$ cat config.mk
export PLATFORM = asap7
export DESIGN_NAME = keypad_scanner
export DESIGN_NICKNAME = d
export VERILOG_FILES = /design/src/rtl/keypad_pkg.sv /design/src/rtl/keypad_scanner_sync.sv /design/src/rtl/keypad_scanner.sv
export SDC_FILE = /design/constraint.sdc
export NUM_CORES = 1
export LEC_CHECK = 0
export BUFFER_PORTS_ARGS = -buffer_cell BUFx2_ASAP7_75t_R
export CAP_MARGIN = 15
export CORE_UTILIZATION = 45
export CORNER = TC
export CTS_BUF_LIST = BUFx8_ASAP7_75t_R
export DETAILED_ROUTE_END_ITERATION = 6
export PLACE_DENSITY = 0.64
export REMOVE_ABC_BUFFERS = 1
export SYNTH_ARGS = -nofsm -noshare
export SYNTH_HDL_FRONTEND = slang
export SYNTH_SLANG_ARGS = --single-unit
$ cat constraint.sdc
# times in ps, capacitances in fF
create_clock -name clk -period 1055 [get_ports clk]
set_clock_uncertainty 10 [all_clocks]
set_input_delay 105.5 -clock clk [delete_from_list [all_inputs] [get_ports clk]]
set_output_delay 105.5 -clock clk [all_outputs]
set_load 3 [all_outputs]
$ cat src/rtl/keypad_pkg.sv
// Keypad scanner shared types and key map.
// Holds the scan FSM states and the row/column to hex code lookup.
package keypad_pkg;

  typedef enum logic [1:0] {
    SCAN,
    DEBOUNCE,
    HELD,
    RELEASE
  } scan_state_t;

  function automatic logic [3:0] key_code(
    input logic [1:0] row,
    input logic [1:0] col
  );
    logic [3:0] code;
    case ({row, col})
      4'd0:    code = 4'h1;
      4'd1:    code = 4'h2;
      4'd2:    code = 4'h3;
      4'd3:    code = 4'hA;
      4'd4:    code = 4'h4;
      4'd5:    code = 4'h5;
      4'd6:    code = 4'h6;
      4'd7:    code = 4'hB;
      4'd8:    code = 4'h7;
      4'd9:    code = 4'h8;
      4'd10:   code = 4'h9;
      4'd11:   code = 4'hC;
      4'd12:   code = 4'hE;
      4'd13:   code = 4'h0;
      4'd14:   code = 4'hF;
      default: code = 4'hD;
    endcase
    return code;
  endfunction

endpackage

$ cat src/rtl/keypad_scanner_sync.sv
// Two-flop synchronizer for asynchronous inputs.
// Both stages reset to all ones (idle, pulled-up level).
module sync_2ff #(
  parameter int WIDTH = 4
) (
  input  logic             clk,
  input  logic             reset,
  input  logic [WIDTH-1:0] d,
  output logic [WIDTH-1:0] q
);

  logic [WIDTH-1:0] meta;

  // Two-stage capture of the asynchronous input
  always_ff @(posedge clk) begin
    if (reset) begin
      meta <= '1;
      q    <= '1;
    end else begin
      meta <= d;
      q    <= meta;
    end
  end

endmodule

$ cat src/rtl/keypad_scanner.sv
// 4x4 keypad scanner with debounce.
// Registers one hex digit per physical press, keeps the last two.
module keypad_scanner
  import keypad_pkg::*;
#(
  parameter int SCAN_COUNT     = 48000,
  parameter int DEBOUNCE_COUNT = 960000
) (
  input  logic       clk,
  input  logic       reset,
  input  logic [3:0] rows,
  output logic [3:0] cols,
  output logic [3:0] digit_recent,
  output logic [3:0] digit_prev,
  output logic       key_valid
);

  localparam int MAXC = (SCAN_COUNT > DEBOUNCE_COUNT) ?
                        SCAN_COUNT : DEBOUNCE_COUNT;
  localparam int CW   = (MAXC > 1) ? $clog2(MAXC) : 1;
  localparam logic [CW-1:0] SCAN_LAST = CW'(SCAN_COUNT - 1);
  localparam logic [CW-1:0] DEB_LAST  = CW'(DEBOUNCE_COUNT - 1);

  logic [3:0] rows_s;

  scan_state_t state_q, state_d;
  logic [CW-1:0] cnt_q, cnt_d;
  logic [1:0]    col_q, col_d;
  logic [1:0]    row_q, row_d;
  logic [3:0]    rec_q, rec_d;
  logic [3:0]    prev_q, prev_d;
  logic          kv_q, kv_d;
  logic [1:0]    low_row;

  sync_2ff #(.WIDTH(4)) u_sync (
    .clk   (clk),
    .reset (reset),
    .d     (rows),
    .q     (rows_s)
  );

  // Lowest-index row currently pulled low
  always_comb begin
    low_row = 2'd0;
    for (int r = 3; r >= 0; r--) begin
      if (!rows_s[r]) low_row = 2'(r);
    end
  end

  // State, counter and digit registers
  always_ff @(posedge clk) begin
    if (reset) begin
      state_q <= SCAN;
      cnt_q   <= '0;
      col_q   <= 2'd0;
      row_q   <= 2'd0;
      rec_q   <= 4'h0;
      prev_q  <= 4'h0;
      kv_q    <= 1'b0;
    end else begin
      state_q <= state_d;
      cnt_q   <= cnt_d;
      col_q   <= col_d;
      row_q   <= row_d;
      rec_q   <= rec_d;
      prev_q  <= prev_d;
      kv_q    <= kv_d;
    end
  end

  // Next-state: scan, debounce press, hold, debounce release
  always_comb begin
    state_d = state_q;
    cnt_d   = cnt_q + CW'(1);
    col_d   = col_q;
    row_d   = row_q;
    rec_d   = rec_q;
    prev_d  = prev_q;
    kv_d    = 1'b0;
    unique case (state_q)
      SCAN: begin
        if (cnt_q == SCAN_LAST) begin
          cnt_d = '0;
          if (rows_s != 4'b1111) begin
            row_d   = low_row;
            state_d = DEBOUNCE;
          end else begin
            col_d = col_q + 2'd1;
          end
        end
      end
      DEBOUNCE: begin
        if (rows_s[row_q]) begin
          cnt_d   = '0;
          col_d   = col_q + 2'd1;
          state_d = SCAN;
        end else if (cnt_q == DEB_LAST) begin
          cnt_d   = '0;
          prev_d  = rec_q;
          rec_d   = key_code(row_q, col_q);
          kv_d    = 1'b1;
          state_d = HELD;
        end
      end
      HELD: begin
        cnt_d = '0;
        if (rows_s[row_q]) state_d = RELEASE;
      end
      RELEASE: begin
        if (!rows_s[row_q]) begin
          cnt_d   = '0;
          state_d = HELD;
        end else if (cnt_q == DEB_LAST) begin
          cnt_d   = '0;
          col_d   = col_q + 2'd1;
          state_d = SCAN;
        end
      end
      default: begin
        cnt_d   = '0;
        state_d = SCAN;
      end
    endcase
  end

  assign cols         = ~(4'b0001 << col_q);
  assign digit_recent = rec_q;
  assign digit_prev   = prev_q;
  assign key_valid    = kv_q;

endmodule

$ cat asap7_excerpts/config.mk
# From asap7/config.mk (excerpt)
# The design's config.mk overrides what is set with ?=.
export DONT_USE_CELLS          = *x1p*_ASAP7* *xp*_ASAP7*
export DONT_USE_CELLS          += SDF* ICG*
export IO_PLACER_H             ?= M4
export IO_PLACER_V             ?= M5
export PLACE_DENSITY ?= 0.60
export MIN_ROUTING_LAYER       ?= M2
export MIN_CLK_ROUTING_LAYER   ?= M4
export MAX_ROUTING_LAYER       ?= M7
$ cat asap7_excerpts/tech.lef
# From asap7/lef/asap7_tech_1x_201209.lef (excerpt)
LAYER M2
  TYPE ROUTING ;
  DIRECTION HORIZONTAL ;
  WIDTH 0.018 ;
  PITCH 0.045 0.036 ;
END M2
LAYER M3
  TYPE ROUTING ;
  DIRECTION VERTICAL ;
  PITCH 0.036 ;
  WIDTH 0.018 ;
END M3
LAYER M4
  TYPE ROUTING ;
  DIRECTION HORIZONTAL ;
  PITCH 0.048 ;
  WIDTH 0.024 ;
END M4
LAYER M5
  TYPE ROUTING ;
  DIRECTION VERTICAL ;
  PITCH 0.048 ;
  WIDTH 0.024 ;
END M5
LAYER M6
  TYPE ROUTING ;
  DIRECTION HORIZONTAL ;
  PITCH 0.064 ;
  WIDTH 0.032 ;
END M6
LAYER M7
  TYPE ROUTING ;
  DIRECTION VERTICAL ;
  PITCH 0.064 ;
  WIDTH 0.032 ;
  TYPE ROUTING ;
  DIRECTION VERTICAL ;
END M7
# From asap7/lef/asap7sc7p5t_28_R_1x_220121a.lef (excerpt)
SITE asap7sc7p5t
  CLASS CORE ;
  SIZE 0.054 BY 0.270 ;
END asap7sc7p5t
$ cat asap7_excerpts/setRC.tcl
# From asap7/setRC.tcl (excerpt)
# Resistance in kohm and capacitance in fF, per um of wire. Final timing uses extracted values instead.
set_layer_rc -layer M2 -resistance 4.62311E-02 -capacitance 1.84542E-01
set_layer_rc -layer M3 -resistance 3.63251E-02 -capacitance 1.53955E-01
set_layer_rc -layer M4 -resistance 2.03083E-02 -capacitance 1.89434E-01
set_layer_rc -layer M5 -resistance 1.93005E-02 -capacitance 1.71593E-01
set_layer_rc -layer M6 -resistance 1.18619E-02 -capacitance 1.76146E-01
set_layer_rc -layer M7 -resistance 1.25311E-02 -capacitance 1.47030E-01
set_wire_rc -signal -resistance 3.23151E-02 -capacitance 1.73323E-01
set_wire_rc -clock -resistance 5.13971E-02 -capacitance 1.44549E-01
$ cat asap7_excerpts/cells.lib
/* An excerpt, not the whole library; the values are those that the flow read. Cells: for some kinds
   of gate, the type with the most total area after synthesis of run 1. Some cells of the worst
   setup path after layout of run 1 are included. Delay tables are given for some arcs of that path.
   Further tables are examples, with their first few index points only. Units and nominal
   conditions, the same in each file, are given once. Everything else is left out. */
/* asap7/lib/NLDM/asap7sc7p5t_AO_RVT_TT_nldm_211120.lib.gz */
library (asap7sc7p5t_AO_RVT_TT_nldm_211120) {
  delay_model : table_lookup;
  capacitive_load_unit (1,ff);
  leakage_power_unit : "1pW";
  time_unit : "1ps";
  voltage_unit : "1V";
  nom_temperature : 25;
  nom_voltage : 0.7;
  operating_conditions (PVT_0P7V_25C) {
    process : 1;
    temperature : 25;
    voltage : 0.7;
  }
  lu_table_template (delay_template_7x7_x1) {
    variable_1 : input_net_transition;
    variable_2 : total_output_net_capacitance;
  }
  cell (AOI21x1_ASAP7_75t_R) {
    area : 0.11664;
    pin (Y) {
      direction : output;
      function : "(!A1 * !B) + (!A2 * !B)";
      max_capacitance : 23.04;
      timing () {
        related_pin : "A2";
        timing_sense : negative_unate;
        timing_type : combinational;
        cell_fall (delay_template_7x7_x1) {
          index_1 ("5, 10, 20, 40, 80, 160, 320");
          index_2 ("0.36, 0.72, 1.44, 2.88, 5.76, 11.52, 23.04");
          values ( \
            "6.73673, 7.811, 9.91174, 14.0489, 22.2616, 38.611, 71.2848", \
            "7.90629, 9.02455, 11.1392, 15.2868, 23.5011, 39.8788, 72.515", \
            "9.68339, 10.9649, 13.3614, 17.7008, 25.9404, 42.3269, 74.9015", \
            "12.2613, 13.8808, 16.7794, 21.8327, 30.7354, 47.1422, 79.8268", \
            "15.6422, 17.7701, 21.5903, 27.9274, 38.5339, 56.5924, 89.5696", \
            "19.6547, 22.5813, 27.8031, 36.315, 50.07, 71.9554, 108.557", \
            "24.397, 28.3656, 35.4219, 46.8271, 65.4933, 93.9671, 138.275" \
          );
        }
      }
    }
    pin (A1) {
      direction : input;
      capacitance : 1.11252;
    }
    pin (A2) {
      direction : input;
      capacitance : 0.963289;
    }
    pin (B) {
      direction : input;
      capacitance : 1.13437;
    }
  }
}
/* asap7/lib/NLDM/asap7sc7p5t_SEQ_RVT_TT_nldm_220123.lib */
library (asap7sc7p5t_SEQ_RVT_TT_nldm_220123) {
  lu_table_template (delay_template_7x7) {
    variable_1 : input_net_transition;
    variable_2 : total_output_net_capacitance;
  }
  power_lut_template (passive_power_template_7x1) {
    variable_1 : input_transition_time;
  }
  cell (DFFHQNx1_ASAP7_75t_R) {
    area : 0.2916;
    leakage_power () {
      value : 229.737;
    }
    pin (QN) {
      direction : output;
      function : "IQN";
      max_capacitance : 46.08;
      timing () {
        related_pin : "CLK";
        timing_sense : non_unate;
        timing_type : rising_edge;
        cell_fall (delay_template_7x7) {
          index_1 ("5, 10, 20, 40, 80, 160, 320");
          index_2 ("0.72, 1.44, 2.88, 5.76, 11.52, 23.04, 46.08");
          values ( \
            "45.3965, 50.6291, 58.9449, 71.3712, 92.0028, 130.155, 205.035", \
            "47.1353, 52.3665, 60.6831, 73.1098, 93.7363, 131.906, 206.78", \
            "50.4067, 55.6394, 63.9543, 76.3841, 97.0178, 135.181, 210.049", \
            "56.0443, 61.2689, 69.5821, 82.014, 102.663, 140.816, 215.688", \
            "63.7522, 69.0054, 77.3232, 89.7627, 110.403, 148.556, 223.446", \
            "74.2208, 79.4393, 87.7537, 100.194, 120.85, 159.017, 233.905", \
            "88.24, 93.4425, 101.744, 114.199, 134.848, 173.039, 247.907" \
          );
        }
      }
    }
    pin (CLK) {
      direction : input;
      capacitance : 0.474736;
      internal_power () {
        when : "(!D * !QN)";
        fall_power (passive_power_template_7x1) {
          index_1 ("5, 10, 20");
          values ( \
            "0.573837, 0.570405, 0.564506" \
          );
        }
      }
    }
    pin (D) {
      direction : input;
      capacitance : 0.558822;
    }
    ff (IQN,IQNN) {
      clocked_on : "CLK";
      next_state : "!D";
    }
  }
}
/* asap7/lib/NLDM/asap7sc7p5t_SIMPLE_RVT_TT_nldm_211120.lib.gz */
library (asap7sc7p5t_SIMPLE_RVT_TT_nldm_211120) {
  lu_table_template (delay_template_7x7_x1) {
    variable_1 : input_net_transition;
    variable_2 : total_output_net_capacitance;
  }
  cell (AND3x1_ASAP7_75t_R) {
    area : 0.08748;
    leakage_power () {
      value : 100.76;
    }
    pin (Y) {
      direction : output;
      function : "(A * B * C)";
      max_capacitance : 46.08;
    }
    pin (A) {
      direction : input;
      capacitance : 0.589755;
    }
    pin (B) {
      direction : input;
      capacitance : 0.553015;
    }
    pin (C) {
      direction : input;
      capacitance : 0.55229;
    }
  }
  cell (NAND2x1_ASAP7_75t_R) {
    area : 0.08748;
    leakage_power () {
      value : 91.2355;
    }
    pin (Y) {
      direction : output;
      function : "(!A) + (!B)";
      max_capacitance : 46.08;
    }
    pin (A) {
      direction : input;
      capacitance : 0.990183;
    }
    pin (B) {
      direction : input;
      capacitance : 0.990331;
    }
  }
  cell (OR5x1_ASAP7_75t_R) {
    area : 0.11664;
    pin (Y) {
      direction : output;
      function : "(A) + (B) + (C) + (D) + (E)";
      max_capacitance : 46.08;
      timing () {
        related_pin : "A";
        timing_sense : positive_unate;
        timing_type : combinational;
        cell_fall (delay_template_7x7_x1) {
          index_1 ("5, 10, 20, 40, 80, 160, 320");
          index_2 ("0.72, 1.44, 2.88, 5.76, 11.52, 23.04, 46.08");
          values ( \
            "36.8071, 41.353, 48.6272, 60.4878, 81.0012, 119.188, 194.038", \
            "37.5952, 42.1319, 49.4016, 61.2732, 81.7868, 119.969, 194.811", \
            "39.6662, 44.2094, 51.4692, 63.3391, 83.8925, 122.037, 196.901", \
            "45.0645, 49.4377, 56.6735, 68.7139, 89.2753, 127.391, 202.287", \
            "54.0777, 58.7202, 66.1094, 78.1715, 98.5103, 136.784, 211.576", \
            "67.3983, 72.0429, 79.4528, 91.5553, 112.456, 150.986, 225.877", \
            "86.2569, 91.3005, 98.9752, 111.239, 132.192, 170.899, 246.521" \
          );
        }
      }
    }
    pin (A) {
      direction : input;
      capacitance : 0.516661;
    }
    pin (B) {
      direction : input;
      capacitance : 0.469667;
    }
    pin (C) {
      direction : input;
      capacitance : 0.468006;
    }
    pin (D) {
      direction : input;
      capacitance : 0.468636;
    }
    pin (E) {
      direction : input;
      capacitance : 0.505944;
    }
  }
}
Word-level counts from Yosys, hierarchy flattened
Memory sizes are Yosys's and may differ from the RTL's. A register that Yosys moved wholly into a read port is not among the register bits.
Cells that the tools add are included.
{"block": "totals", "reg_bits": 39, "mem_bits_ro": 64, "inputBits": 6, "n_memories": 1}
{"name": "(no name shown)", "depth": 16, "word_bits": 4, "rd": 1, "rd_clocked_by_memory_dff": 1, "wr": 0, "line_no": "keypad_pkg.sv:17", "text": "case ({row, col})"}
{"block": "classes", "add_sub_neg": 2, "order_cmp": 1, "eq_ne": 15, "shift": 1, "mux": 26, "bitwise": 3, "reduce_logical": 7}
{"operator": "20-bit two-way mux", "n": 4}
{"operator": "20-bit case mux with 4 select lines", "n": 1}
{"operator": "2-bit two-way mux", "n": 16}
{"operator": "20-bit by 1-bit adder with 20-bit output, second input constant", "n": 1}
{"operator": "20-bit by 16-bit equality test with 1-bit output, second input constant", "n": 1}
{"operator": "20-bit equality test, second input constant", "n": 1}
{"operator": "2-bit inequality test, second input constant", "n": 7}
{"operator": "2-bit case mux with 4 select lines", "n": 1}
{"operator": "3-bit inequality test, second input constant", "n": 2}
{"operator": "2-bit case mux with 3 select lines", "n": 1}
{"operator": "3-bit AND reduction", "n": 2}
{"operator": "6-bit AND reduction", "n": 1}
{"operator": "5-bit AND reduction", "n": 1}
{"operator": "2-bit equality test, second input constant", "n": 2}
{"operator": "4-bit inequality test, second input constant", "n": 1}
{"operator": "4-bit inverter", "n": 1}
{"operator": "1-bit by 2-bit << shifter with 4-bit output, first input constant", "n": 1}
{"operator": "2-bit by 3-bit < comparator with 1-bit output, second input constant", "n": 1}
{"operator": "3-bit nonzero test", "n": 1}
{"operator": "3-bit OR reduction", "n": 1}
{"operator": "2-bit by 1-bit adder with 2-bit output, second input constant", "n": 1}
{"operator": "1-bit binary-select mux with 2-bit select", "n": 1}
{"operator": "2-bit by 1-bit equality test with 1-bit output, second input constant", "n": 1}
{"operator": "2-bit zero test", "n": 1}
{"operator": "2 further kinds", "n": 4}

Logic depth before layout (Yosys ltp)
Gate-level depths: netlist of run 1.
{"block": "depth", "word_depth": 4, "ltp_mapped": 9}

Cells and area by module
A second synthesis of run 1 with hierarchy kept.
{"block": "hier_totals", "hier_cells": 218, "area_unflattened_um2": 28.883}
{"mod": "keypad_scanner", "instances": 1, "cells_per_inst": 197, "area_each_um2": 25.355, "seq_area_each_um2": 10.206}
{"mod": "sync_2ff", "instances": 1, "cells_per_inst": 21, "area_each_um2": 3.528, "seq_area_each_um2": 2.333}

Worst setup path before layout of run 1
Ideal clock, no wire load.
{"block": "synth_path", "path_type": "register to register", "startpoint": "reg cnt_q[0]", "endpoint": "reg cnt_q[19]", "arrival_ps": 340.7, "required_time_ps": 1030.5, "path_slack_ps": 689.8, "path_stages_with_launch": 9, "path_buffers": 2, "period_less_slack_ps": 365.2, "path_cell_list": "DFFHQNx1 OR5x1 BUFx3 OR5x1 BUFx3 OR3x1 OR4x1 XOR2x2 AND2x4"}
{"block": "synth_via", "elab_chain_cells": 4}
{"item": "from (decl)", "line_no": "keypad_scanner.sv:27", "text": "logic [CW-1:0] cnt_q, cnt_d;"}
{"item": "from (signal assigned)", "line_no": "keypad_scanner.sv:62", "text": "cnt_q <= cnt_d;"}
{"item": "20-bit by 1-bit adder with 20-bit output / 20-bit equality test (equally long branches)", "line_no": "keypad_scanner.sv:74, keypad_scanner.sv:97, keypad_scanner.sv:113"}
{"item": "20-bit two-way mux", "line_no": "keypad_scanner.sv:97, keypad_scanner.sv:113"}
{"item": "20-bit two-way mux (on tied branches)", "line_no": "keypad_scanner.sv:110, keypad_scanner.sv:93"}
{"item": "20-bit case mux with 4 select lines (*)", "line_no": "keypad_scanner.sv:80", "text": "unique case (state_q)"}
Every way passes the cells marked *; elsewhere a longest branch is shown, timed or not.
A chain may end at the register's enable or synchronous reset.

Worst setup path after layout of run 1
{"block": "layout_path", "startpoint": "reg cnt_q[0]", "endpoint": "reg cnt_q[7]"}
The elaborated chain is that of the path after synthesis.

Use of the excerpt's cells after synthesis of run 1
{"cell": "DFFHQNx1", "n": 43, "total_area_um2": 12.539}
{"cell": "NAND2x1", "n": 24, "total_area_um2": 2.100}
{"cell": "AND3x1", "n": 18, "total_area_um2": 1.575}
{"cell": "AOI21x1", "n": 7, "total_area_um2": 0.816}
{"cell": "OR5x1", "n": 4, "total_area_um2": 0.467}
{"cell": "other types (26)", "n": 129, "total_area_um2": 12.335}
{"cell": "all cells", "n": 225, "total_area_um2": 29.831}

Cell delays on the worst setup path of the routed design of run 1
Extracted parasitics: loads include the wires, and delays are computed at the effective capacitance, not at the whole load.
{"block": "layout_launch", "path_type": "register to register", "launch_clk_at_ps": 48.0}
{"cell": "DFFHQNx1", "arc": "CLK -> QN", "edges": "rise -> fall", "wire_delay_in_ps": 0.0, "input_slew_ps": 16.5, "load_cap_fF": 4.14, "cell_delay_ps": 68.1}
{"cell": "OR5x1", "arc": "A -> Y", "edges": "fall -> fall", "wire_delay_in_ps": 0.3, "input_slew_ps": 44.7, "load_cap_fF": 5.16, "cell_delay_ps": 67.0}
{"cell": "OR5x1", "arc": "E -> Y", "edges": "fall -> fall", "wire_delay_in_ps": 0.4, "input_slew_ps": 49.0, "load_cap_fF": 5.57, "cell_delay_ps": 75.1}
{"cell": "NOR3x1", "arc": "B -> Y", "edges": "fall -> rise", "wire_delay_in_ps": 0.8, "input_slew_ps": 51.7, "load_cap_fF": 3.61, "cell_delay_ps": 33.8}
{"cell": "AO211x2", "arc": "B -> Y", "edges": "rise -> rise", "wire_delay_in_ps": 0.4, "input_slew_ps": 44.3, "load_cap_fF": 2.06, "cell_delay_ps": 36.9}
{"cell": "AOI21x1", "arc": "A2 -> Y", "edges": "rise -> fall", "wire_delay_in_ps": 0.1, "input_slew_ps": 16.0, "load_cap_fF": 14.40, "cell_delay_ps": 45.9}
{"cell": "AND2x2", "arc": "A -> Y", "edges": "fall -> fall", "wire_delay_in_ps": 7.7, "input_slew_ps": 103.3, "load_cap_fF": 0.79, "cell_delay_ps": 44.5}
{"block": "layout_path_end", "arrival_ps": 429.1, "required_time_ps": 1090.2, "path_slack_ps": 661.1}

==> results of run 1 <==
## critical path: cells and delay by family, from the launching register on
kind             cells  cell delay, ps
flip-flops           1              68
AO/OA/AOI/OAI        2              83
AND/OR/NAND/NOR      4             220
## power groups by stage
stage / sequential (mW) / clock [mW] / combinational, mW
CTS: 0.0496 / 0.0349 / 0.00365
detailed placement: 0.0512 / 0 / 0.00364
global placement: 0.0512 / 0 / 0.00363
finish: 0.0496 / 0.0342 / 0.00362
floorplan: 0.0512 / 0 / 0.00286
global route: 0.0495 / 0.0365 / 0.00382
## metal layers
layer / track usage / part of all wire
M7: 0 / 0
M6: 0 / 0
M5: 0.01268 / 0.022
M4: 0.02595 / 0.072
M3: 0.09040 / 0.46
M2: 0.1271 / 0.45
## placed cells by master (no fill, tap or decap), types with 6 or more instances in the layout
| master | count |
|---|---|
| DFFHQNx1 | 43 |
| INVx1 | 28 |
| NAND2x1 | 24 |
| AND3x1 | 18 |
| BUFx2 | 18 |
| OR2x2 | 15 |
| OR3x1 | 9 |
| OAI22x1 | 8 |
| AND2x2 | 7 |
| AOI21x1 | 7 |
| OA21x2 | 6 |
## cell type report
| class | count | area [um^2] |
|---|---|---|
| clock inverters | 3 | 0.2333 |
| well taps | 58 | 1.691 |
| inverters | 28 | 1.225 |
| fillers | 335 | 30.49 |
| flip-flops and latches | 43 | 12.54 |
| repair buffers | 18 | 1.312 |
| clock buffers | 5 | 0.8748 |
| multi-input cells | 142 | 15.06 |
## state kept, by name, indices dropped and copies added (netlist names)
signal / cells
cnt_q: 20
digit_prev: 4
digit_recent: 4
u_sync.meta: 4
u_sync.q: 4
col_q: 2
row_q: 2
state_q: 2
key_valid: 1
## metrics by stage
step | std cells | util | setup WS [ps] | area, um^2
after global placement | 289 | 0.5018 | 670.5 | 31.83
after floorplan | 213 | - | 686.8 | 28.82
final | 297 | 0.5193 | 661.1 | 32.94
after CTS | 297 | 0.5193 | 663.6 | 32.94
after detailed placement | 289 | 0.5018 | 668.1 | 31.83
after global routing | 297 | 0.5193 | 651.0 | 32.94
## cells by family after synthesis
kind of cell / after synthesis / synth area share
flip-flops: 43 / 0.4203
buffers and inverters: 40 / 0.07478
AND/OR/NAND/NOR: 96 / 0.3040
XOR/XNOR: 6 / 0.03226
AO/OA/AOI/OAI: 40 / 0.1686
## how the worst max path moves through the flow
stage | from | endpoint | slack (ps)
detailed placement | cnt_q[0]$_SDFF_PP0_ | cnt_q[14]$_SDFF_PP0_ | 668
CTS | cnt_q[0]$_SDFF_PP0_ | cnt_q[14]$_SDFF_PP0_ | 664
floorplan | cnt_q[0]$_SDFF_PP0_ | cnt_q[19]$_SDFF_PP0_ | 687
global placement | cnt_q[0]$_SDFF_PP0_ | cnt_q[19]$_SDFF_PP0_ | 670
finish | cnt_q[0]$_SDFF_PP0_ | cnt_q[7]$_SDFF_PP0_ | 661
global route | cnt_q[0]$_SDFF_PP0_ | cnt_q[14]$_SDFF_PP0_ | 651
==> impl_results.md, run 1 <==
* Status: finished, final reports clean
* Max_cap viols at 0
* Setup TNS at 0 ps
* 1st-pass router iterations at 4
* Ys flop type: DFFHQNx1
* Hold Crit Start: u_sync.meta[1]$_SDFF_PP1_
* Clock tree buffer depth at 2
* Post-DR wirelength/cell at 1.360 um
* Crit end category: flop
* Hold EP: u_sync.q[1]$_SDFF_PP1_
* Leakage at around 30 nW
* Most frequent cell after synthesis: DFFHQNx1
* Mapped Area at a little under 30 um^2
* Antenna diodes at 0
* Async S/R FF share, synth at 0
* Clock Pin Slew Worst Setup and Hold Paths at 17 ps
* Cell accounting for the most synthesized area: DFFHQNx1
* CTS tree: done
* Worst hold stages at 1
* Sequential area share after synthesis at 0.4203
* Top cell type's share of synthesized area at 0.4203
* DR iter-0 viols at 35
* Switching pwr at 0.01932 mW
* Post-synth top cells: DFFHQNx1, INVx1, NAND2x1, AND3x1, OR2x2
* Synth cell types at 31
* Kind of critical path: flop to flop
* R2R setup slack at ~660 ps
* CTS Root Cell: BUFx8
* Total Power at 0.08734 mW
* Vias/cell at 6.108
* Die Wd at approximately 10 um
* M3 wire length at 184 um
* Worst Path Required at around 1100 ps
* Cells after Synth at 225
* Synth Register Bits at 43
* Hpwl dp at 294.9 um
* Total gr overflow at 0
* Reg2Reg Depth at 6
* Net Sw Frac at 0.2212
* F_max at 2.539 GHz
* Final hold vios at 0
* Reg-to-Reg End: cnt_q[7]$_SDFF_PP0_
* Syn_area_per_cell at about 0.13 um^2
* DRT M2 WL at roughly 180 um
* Part of the power in registers at 0.567
* Crit Reg-Reg Startpoint: cnt_q[0]$_SDFF_PP0_
* Worst-skew pair later-pin latency at between 40 and 50 ps
* Min-Delay Path Class: flop to flop
* Worst EP arrival at 429 ps
* M4 wire len at a little under 30 um
* Worst-Margin Slew at 141.6 ps
* Fin. max-slew vios at 0
* Share of layout cells above drive strength 1 at 0.2929
* Core Area at between 60 and 70 um^2
* RD Place Congestion at 0.5214
* Total number of vias at 1814
* Post-CTS setup repair buffer count at 0
* Peak per-stage delay on the critical path at approximately 75 ps
* Vias in the first global route at 1620
* Yosys warnings at 1
* Internal power at about 0.068 mW
* Critical path cell sequence: OR5x1 -> OR5x1 -> NOR3x1 -> AO211x2 -> AOI21x1 -> AND2x2
* H-Tree Level Count at 2
* Die area at 102.8 um^2
* Area grow syn2layout at 10.41%
* Starting Density at 0.4703
* WL final at 404 um
* Port bufs at 18
* Pin count of the biggest net entering global routing at 21
* CP dominant cell by count: OR5x1
* Clk network pwr share at 0.391
* Post_cts resized at 0
* Final period util at 0.3734
* GRT Overall Usage at 0.05214
* Post-DRT Antenna Nets at 0
* Power share of the combinational group at 0.041
* DRC at 0
* Power Dens Cells at 2652 nW/um^2
* Top area cells in the synthesized netlist: DFFHQNx1, NAND2x1, AND3x1
* Hold-fix buffers, CTS at 0
* Die Ht at 10.14 um
* CTS buffer count at 5
* Sink Count at 43
* First-pass GRT wire length at 695 um
* VDD IR max at 746.6 uV
* CP Launch Type: flop
* # setup viols final at 0
* Critical path's slowest cell: OR5x1
* RSZ-0062 raised after global routing: no
* Nets at 244
* Final Critical Period at between 300 and 400 ps
* Top-Level Pins at 19
* Site Rows at 29
* Worst slack on hold paths at 35.60 ps
* Relative slew slack at 0.5576
* CP max FO at 20
Note: power is estimated with default switching activity, not from simulation.
==> run 2, diff against run 1 <==
==> constraint.sdc (replaced) <==
# times in ps, capacitances in fF
create_clock -name clk -period 390 [get_ports clk]
set_clock_uncertainty 10 [all_clocks]
set_input_delay 39 -clock clk [delete_from_list [all_inputs] [get_ports clk]]
set_output_delay 39 -clock clk [all_outputs]
set_load 3 [all_outputs]
==> run 2 against run 1 <==
Register-to-register slack worse by 640 ps. Clock-buffer cell count stayed put. Sequential power grew to 2.7 times the previous value. Sequential cell count stayed put. Core utilization is 0.34 points higher. Highest routed layer unchanged. Largest power group unchanged. Die area stayed put.
==> impl_results.md, run 2 (synthesized netlist as in run 1, its figures left out) <==
* Sink Count at 43 (unchanged)
* M4 wire len at 27 um (-6.9%)
* Post-CTS setup repair buffer count at 0 (unchanged)
* Site Rows at 29 (unchanged)
* Internal power at 0.1831 mW (+170%)
* Most frequent cells in the layout: DFFHQNx1, INVx1, NAND2x1
* M3 wire length at 204 um (+11%)
* Placed Area at 32.09 um^2 (+0.82%)
* Crit end category: flop
* Worst Path Required at 424 ps (-667 ps)
* Fin util at 0.5228 (+0.003449)
* Die Ht at 10.14 um (unchanged)
* DR iter-0 viols at 24 (-31%)
* CTS tree: done
* # setup viols final at 0 (unchanged)
* Max_cap viols at 0 (unchanged)
* Status: finished, final reports clean
* Die area at 102.8 um^2 (unchanged)
* Critical path cell sequence: OR5x1 -> OR5x1 -> NOR3x1 -> AO211x2 -> AOI21x1 -> AND2x2
* Switching pwr at 0.05042 mW (+160%)
* H-Tree Level Count at 2 (unchanged)
* Final hold vios at 0 (unchanged)
* Total number of vias at 1798 (-0.88%)
* Starting Density at 0.4703 (unchanged)
* Total gr overflow at 0 (unchanged)
* Final Critical Period at 367.6 ps (-26.33 ps)
* Port bufs at 18 (unchanged)
* Setup TNS at 0 ps (unchanged)
* Critical path's slowest cell: OR5x1
* Vias/cell at 5.993 (-1.9%)
* Antenna diodes at 0 (unchanged)
* Total Power at 0.2336 mW (+170%)
* Hold-fix buffers, CTS at 0 (unchanged)
* Relative slew slack at 0.5718 (+0.01421)
* Net Sw Frac at 0.2159 (-0.005384)
* F_max at 2.721 GHz (+7.2%)
* Largest Register: cnt_q
* DRC at 0 (unchanged)
* Pin count of the biggest net entering global routing at 21 (unchanged)
* Largest register FFs at 20 (unchanged)
* Fin. max-slew vios at 0 (unchanged)
* Worst-Margin Slew at 137.0 ps (-4.549 ps)
* DRT M2 WL at 171 um (-5.0%)
* CP Launch Type: flop
* VDD IR max at 1893 uV (+150%)
* Final period util at 0.9425 (+0.5691)
* GRT Overall Usage at 0.05225 (+0.0001091)
* Kind of critical path: flop to flop
* Hpwl dp at 312.1 um (+5.8%)
* Commonest non-fill, non-tap cell in the layout: DFFHQNx1
* CP max FO at 20 (unchanged)
* CTS Root Cell: BUFx8
* CTS buffer count at 5 (unchanged)
* Clock Pin Slew Worst Setup and Hold Paths at 20 ps (+3 ps)
* Area grow syn2layout at 11.14%
* Peak per-stage delay on the critical path at 71 ps (-4 ps)
* WL final at 410 um (+1.5%)
* Power share of the combinational group at 0.044 (+0.003)
* Part of the power in registers at 0.573 (+0.006)
* Top-Level Pins at 19 (unchanged)
* Power Dens Cells at 7046 nW/um^2 (+170%)
* Vias in the first global route at 1754 (+8.3%)
* Post-DRT Antenna Nets at 0 (unchanged)
* First-pass GRT wire length at 697 um (+0.29%)
* Final Cell Area at 33.15 um^2 (+0.66%)
* Clock tree buffer depth at 2 (unchanged)
* Clk network pwr share at 0.383 (-0.008)
* Core Area at 63.42 um^2 (unchanged)
* RD Place Congestion at 0.5078 (-2.6%)
* Share of layout cells above drive strength 1 at 0.2975 (+0.004634)
* RSZ-0062 raised after global routing: no
* Finished Layout Cells at 300 (+1.0%)
* Leakage at 30.05 nW (+1.5%)
* Die Wd at 10.14 um (unchanged)
* Nets at 247 (+1.2%)
* 1st-pass router iterations at 3 (-1)
* Post_cts resized at 0 (unchanged)
* Post-DR wirelength/cell at 1.367 um (+0.47%)
* Cells after DPL at 292 (+1.0%)
* Worst-skew pair later-pin latency at 50 ps (about the same)
* CP dominant cell by count: OR5x1
* Min-Delay Path Class: input port to flop
* Worst EP arrival at 401 ps (-28 ps)
run 2: path summary, 6_finish.rpt:
kind         slack [ps]                      start                         to  depth (start not counted)
min reg2reg          35  u_sync.meta[0]$_SDFF_PP1_     u_sync.q[0]$_SDFF_PP1_                          1
min                 0.1                    rows[1]  u_sync.meta[1]$_SDFF_PP1_                          2
max                  22        cnt_q[1]$_SDFF_PP0_       cnt_q[14]$_SDFF_PP0_                          6
max reg2reg          22        cnt_q[1]$_SDFF_PP0_       cnt_q[14]$_SDFF_PP0_                          6
run 2: cell type report:
cell class                 instances  area, um^2
tap                               58       1.691
timing repair buffer              21       1.575
sequential                        43       12.54
inverter                          28       1.225
clock buffer                       5      0.8748
multi-input combinational        142       15.06
fill                             353       30.27
clock inverter                     3      0.1895
run 2: through the flow:
| stage | setup slack [ps] | hold slack, ps |
|---|---|---|
| floorplan | 21.80 | 23.71 |
| global placement | 27.35 | 35.85 |
| detailed placement | 24.50 | 36.10 |
| CTS | 21.95 | 1.625 |
| global route | 6.846 | 0.4314 |
| finish | 22.44 | 0.1152 |
run 2: worst max-delay path, delay by kind of cell, from the launching register on:
kind	cells	cell delay [ps]
and+or+nand+nor	4	200
DFF	1	65
AOI/OAI and AO/OA	2	86
run 2: per-layer routing:
metal | share of wire | track usage
M2 | 0.42 | 0.1046
M3 | 0.50 | 0.1099
M4 | 0.066 | 0.02474
M5 | 0.017 | 0.01352
M6 | 0 | 0
M7 | 0 | 0
run 2: power by group through the flow:
stage / clock [mW] / sequential, mW / combinational, mW
after CTS: 0.0921 / 0.134 / 0.0104
after global routing: 0.0954 / 0.134 / 0.0108
after detailed placement: 0 / 0.138 / 0.0103
final: 0.0896 / 0.134 / 0.0103
after floorplan: 0 / 0.138 / 0.00770
after global placement: 0 / 0.138 / 0.0103
==> run 3, diff against run 2 <==
--- a/config.mk
+++ b/config.mk
@@ -15,4 +15,6 @@
 export REMOVE_ABC_BUFFERS = 1
 export SYNTH_ARGS = -nofsm -noshare
 export SYNTH_HDL_FRONTEND = slang
+export SYNTH_HIERARCHICAL = 1
+export SYNTH_MINIMUM_KEEP_SIZE = 0
 export SYNTH_SLANG_ARGS = --single-unit
==> run 3 against run 2 <==
Clock power grew 15%. Global-route usage increased by 0.058 points. Power increased by 6.2%. Setup slack better by 12 ps. Non-clock buffer count down 1. Final cell count is 1.3% lower. Via count is 1.1% lower. Synthesized cell count fell by 3.1%. Worst hold slack better by 1.8 ps. Largest power group unchanged.
==> impl_results.md, run 3 <==
* Status: finished, final reports clean
* Top cell type's share of synthesized area at 0.4341 (+0.01379)
* Fin. max-slew vios at 0 (unchanged)
* Max_cap viols at 0 (unchanged)
* Die Wd at 10.01 um (-1.3%)
* Sequential area share after synthesis at 0.4341 (+0.01379)
* Nets at 243 (-1.6%)
* CP max FO at 6 (-70%)
* Post-synthesis adder-cell area fraction at 0 (unchanged)
* Share of layout cells above drive strength 1 at 0.3109 (+0.01340)
* Relative slew slack at 0.6670 (+0.09523)
* Power Dens Cells at 7580 nW/um^2 (+7.6%)
* Hold EP: u_sync/meta[0]$_SDFF_PP1_
* Top area cells in the synthesized netlist: DFFHQNx1, NAND2x1, AND3x1
* Vias/cell at 6.010 (+0.28%)
* Multi-input logic area at 14.33 um^2 (-4.8%)
* CP Launch Type: flop
* Hpwl dp at 287.2 um (-8.0%)
* Post_cts resized at 0 (unchanged)
* RD Place Congestion at 0.5106 (+0.55%)
* Post-DRT Antenna Nets at 0 (unchanged)
* Sequential Area at 12.54 um^2 (unchanged)
* Crit Reg-Reg Startpoint: cnt_q[0]$_SDFF_PP0_
* Commonest non-fill, non-tap cell in the layout: DFFHQNx1
* Total Power at 0.2480 mW (+6.2%)
* Top-Level Pins at 19 (unchanged)
* Worst-Margin Slew at 106.5 ps (-30.47 ps)
* Worst EP arrival at 383 ps (-18 ps)
* Fill cells at 357 (+1.1%)
* Clock tree buffer depth at 2 (unchanged)
* RSZ-0062 raised after global routing: no
* Reg2Reg Depth at 6 (unchanged)
* Vias in the first global route at 1643 (-6.3%)
* Hold Crit Start: rows[0]
* Crit end category: flop
* Total number of vias at 1779 (-1.1%)
* Hold-fix buffers, CTS at 0 (unchanged)
* Syn_area_per_cell at 0.1325 um^2 (about the same)
* Async S/R FF share, synth at 0 (unchanged)
* Port bufs at 18 (unchanged)
* VDD IR max at 1876 uV (-0.85%)
* Most frequent cell after synthesis: DFFHQNx1
* Die Ht at 10.01 um (-1.3%)
* Synth cell types at 29 (-6.5%)
* Clock Pin Slew Worst Setup and Hold Paths at 17 ps (-3 ps)
* Total gr overflow at 0 (unchanged)
* H-Tree Level Count at 2 (unchanged)
* Final hold vios at 0 (unchanged)
* Most frequent cells in the layout: DFFHQNx1, INVx1, NAND2x1
* Final period util at 0.9107 (-0.03180)
* Synth Register Bits at 43 (unchanged)
* Sink Count at 43 (unchanged)
* Compound-Gate Fraction of Synth Area at 0.1636 (-0.005068)
* Largest family of logic cells by synthesized area: simple AND/OR/NAND/NOR gates
* Yosys warnings at 33 (+32)
* CTS Root Cell: BUFx8
* CTS buffer count at 5 (unchanged)
* 1st-pass router iterations at 3 (unchanged)
* Worst hold stages at 2 (unchanged)
* Site Rows at 29 (unchanged)
* Grt M2 use at 0.1276 (+0.02301)
* Simple-gate share of the synthesized area at 0.2993 (-0.004664)
* GRT Overall Usage at 0.05282 (+0.0005760)
* Xor/xnor share of the synthesized area at 0.03332 (+0.001058)
* F_max at 2.816 GHz (+3.5%)
* Mapped Area at 28.88 um^2 (-3.2%)
* Core Area at 62.15 um^2 (-2.0%)
* Antenna diodes at 0 (unchanged)
* WL final at 393 um (-4.1%)
* Worst Path Required at 418 ps (-5 ps)
* DR iter-0 viols at 25 (+4.2%)
* Largest register FFs at 20 (unchanged)
* Post-synth top cells: DFFHQNx1, INVx1, NAND2x1, AND3x1, OR2x2
* Worst-skew pair later-pin latency at 49 ps (about the same)
* Post-DR wirelength/cell at 1.328 um (-2.9%)
* Cell accounting for the most synthesized area: DFFHQNx1
* Cells after Synth at 218 (-3.1%)
* Setup TNS at 0 ps (unchanged)
* Kind of critical path: flop to flop
* Finished Layout Cells at 296 (-1.3%)
* # setup viols final at 0 (unchanged)
* Reg-to-Reg End: cnt_q[19]$_SDFF_PP0_
* CTS tree: done
* R2R setup slack at 35 ps (+12 ps)
* Leakage at 30.24 nW (+0.63%)
* First-pass GRT wire length at 684 um (-1.9%)
* Global route hottest layer: M2
* Starting Density at 0.4647 (-0.005657)
* Min-Delay Path Class: input port to flop
* Area grow syn2layout at 13.28%
* Final Cell Area at 32.72 um^2 (-1.3%)
* Final Critical Period at 355.2 ps (-12.40 ps)
* Largest Register: cnt_q
* Post-CTS setup repair buffer count at 0 (unchanged)
* Placed Area at 31.45 um^2 (-2.0%)
* Ys flop type: DFFHQNx1
* Cells after DPL at 288 (-1.4%)
* Die area at 100.2 um^2 (-2.5%)
* DRC at 0 (unchanged)
* M3 Use GR at 0.09114 (-0.01877)
* Pin count of the biggest net entering global routing at 21 (unchanged)
* M4 Resource Use GR at 0.01796 (-0.006777)
-- run 3: cell types whose count changed after synthesis, moves of 3 or more --
cell     delta
NAND2x2     +3
NAND2x1     -3
OA211x2     +3
OAI21x1     +3
AND4x1      +3
AND5x1      -3
AOI21x1     -6
-- run 3: power by group --
group / total (mW) / leakage (nW) / internal [mW] / switching (mW)
clock network: 0.103 / 1.70 / 0.0612 / 0.0419
registers: 0.134 / 9.44 / 0.133 / 0.00158
logic: 0.0107 / 19.1 / 0.00479 / 0.00589
-- run 3: how the worst max path moves through the flow --
stage | depth (start not counted) | to | slack, ps | from
2_1_floorplan | 6 | cnt_q[19]$_SDFF_PP0_ | 23 | cnt_q[0]$_SDFF_PP0_
3_3_place_gp | 6 | cnt_q[19]$_SDFF_PP0_ | 37 | cnt_q[0]$_SDFF_PP0_
3_5_place_dp | 6 | cnt_q[19]$_SDFF_PP0_ | 33 | cnt_q[0]$_SDFF_PP0_
4_1_cts | 6 | cnt_q[19]$_SDFF_PP0_ | 35 | cnt_q[0]$_SDFF_PP0_
5_1_grt | 6 | cnt_q[19]$_SDFF_PP0_ | 25 | cnt_q[0]$_SDFF_PP0_
6_report | 6 | cnt_q[19]$_SDFF_PP0_ | 35 | cnt_q[0]$_SDFF_PP0_
-- run 3: metal layers --
metal | up-vias | routed length (um)
M2 | 943 | 184
M3 | 52 | 171
M4 | 14 | 23
M7 | - | 0
M5 | 0 | 12
M1 | 770 | -
M6 | 0 | 0
-- run 3: cells by family after synthesis --
logic type / Yosys count
AOI/OAI and AO/OA: 39
xor gates and xnor gates: 6
buffers and inverters: 39
DFF: 43
and+or+nand+nor: 91
-- run 3: cell type report --
cell class / count / area share
inverter: 31 / 0.04278
tap: 58 / 0.05169
sequential: 43 / 0.3832
clock buffer: 7 / 0.03743
timing repair buffer: 20 / 0.04545
multi-input combinational: 136 / 0.4381
clock inverter: 1 / 0.001337
-- run 3: critical path, stage by stage (launching register included) --
cell	delay, ps
DFFHQNx1	67
OR5x1	56
OR4x1	57
OR4x1	54
OR4x1	46
XOR2x2	37
AND2x4	18
-- run 3: per-stage QoR --
stage / hold WS, ps / util / setup WS, ps
3_5_place_dp: 40.57 / 0.5060 / 32.68
5_1_grt: 0.7393 / 0.5264 / 24.93
6_report: 1.945 / 0.5264 / 34.84
4_1_cts: 1.858 / 0.5264 / 35.22
3_3_place_gp: 40.08 / 0.5060 / 37.02
2_1_floorplan: 32.98 / - / 22.92
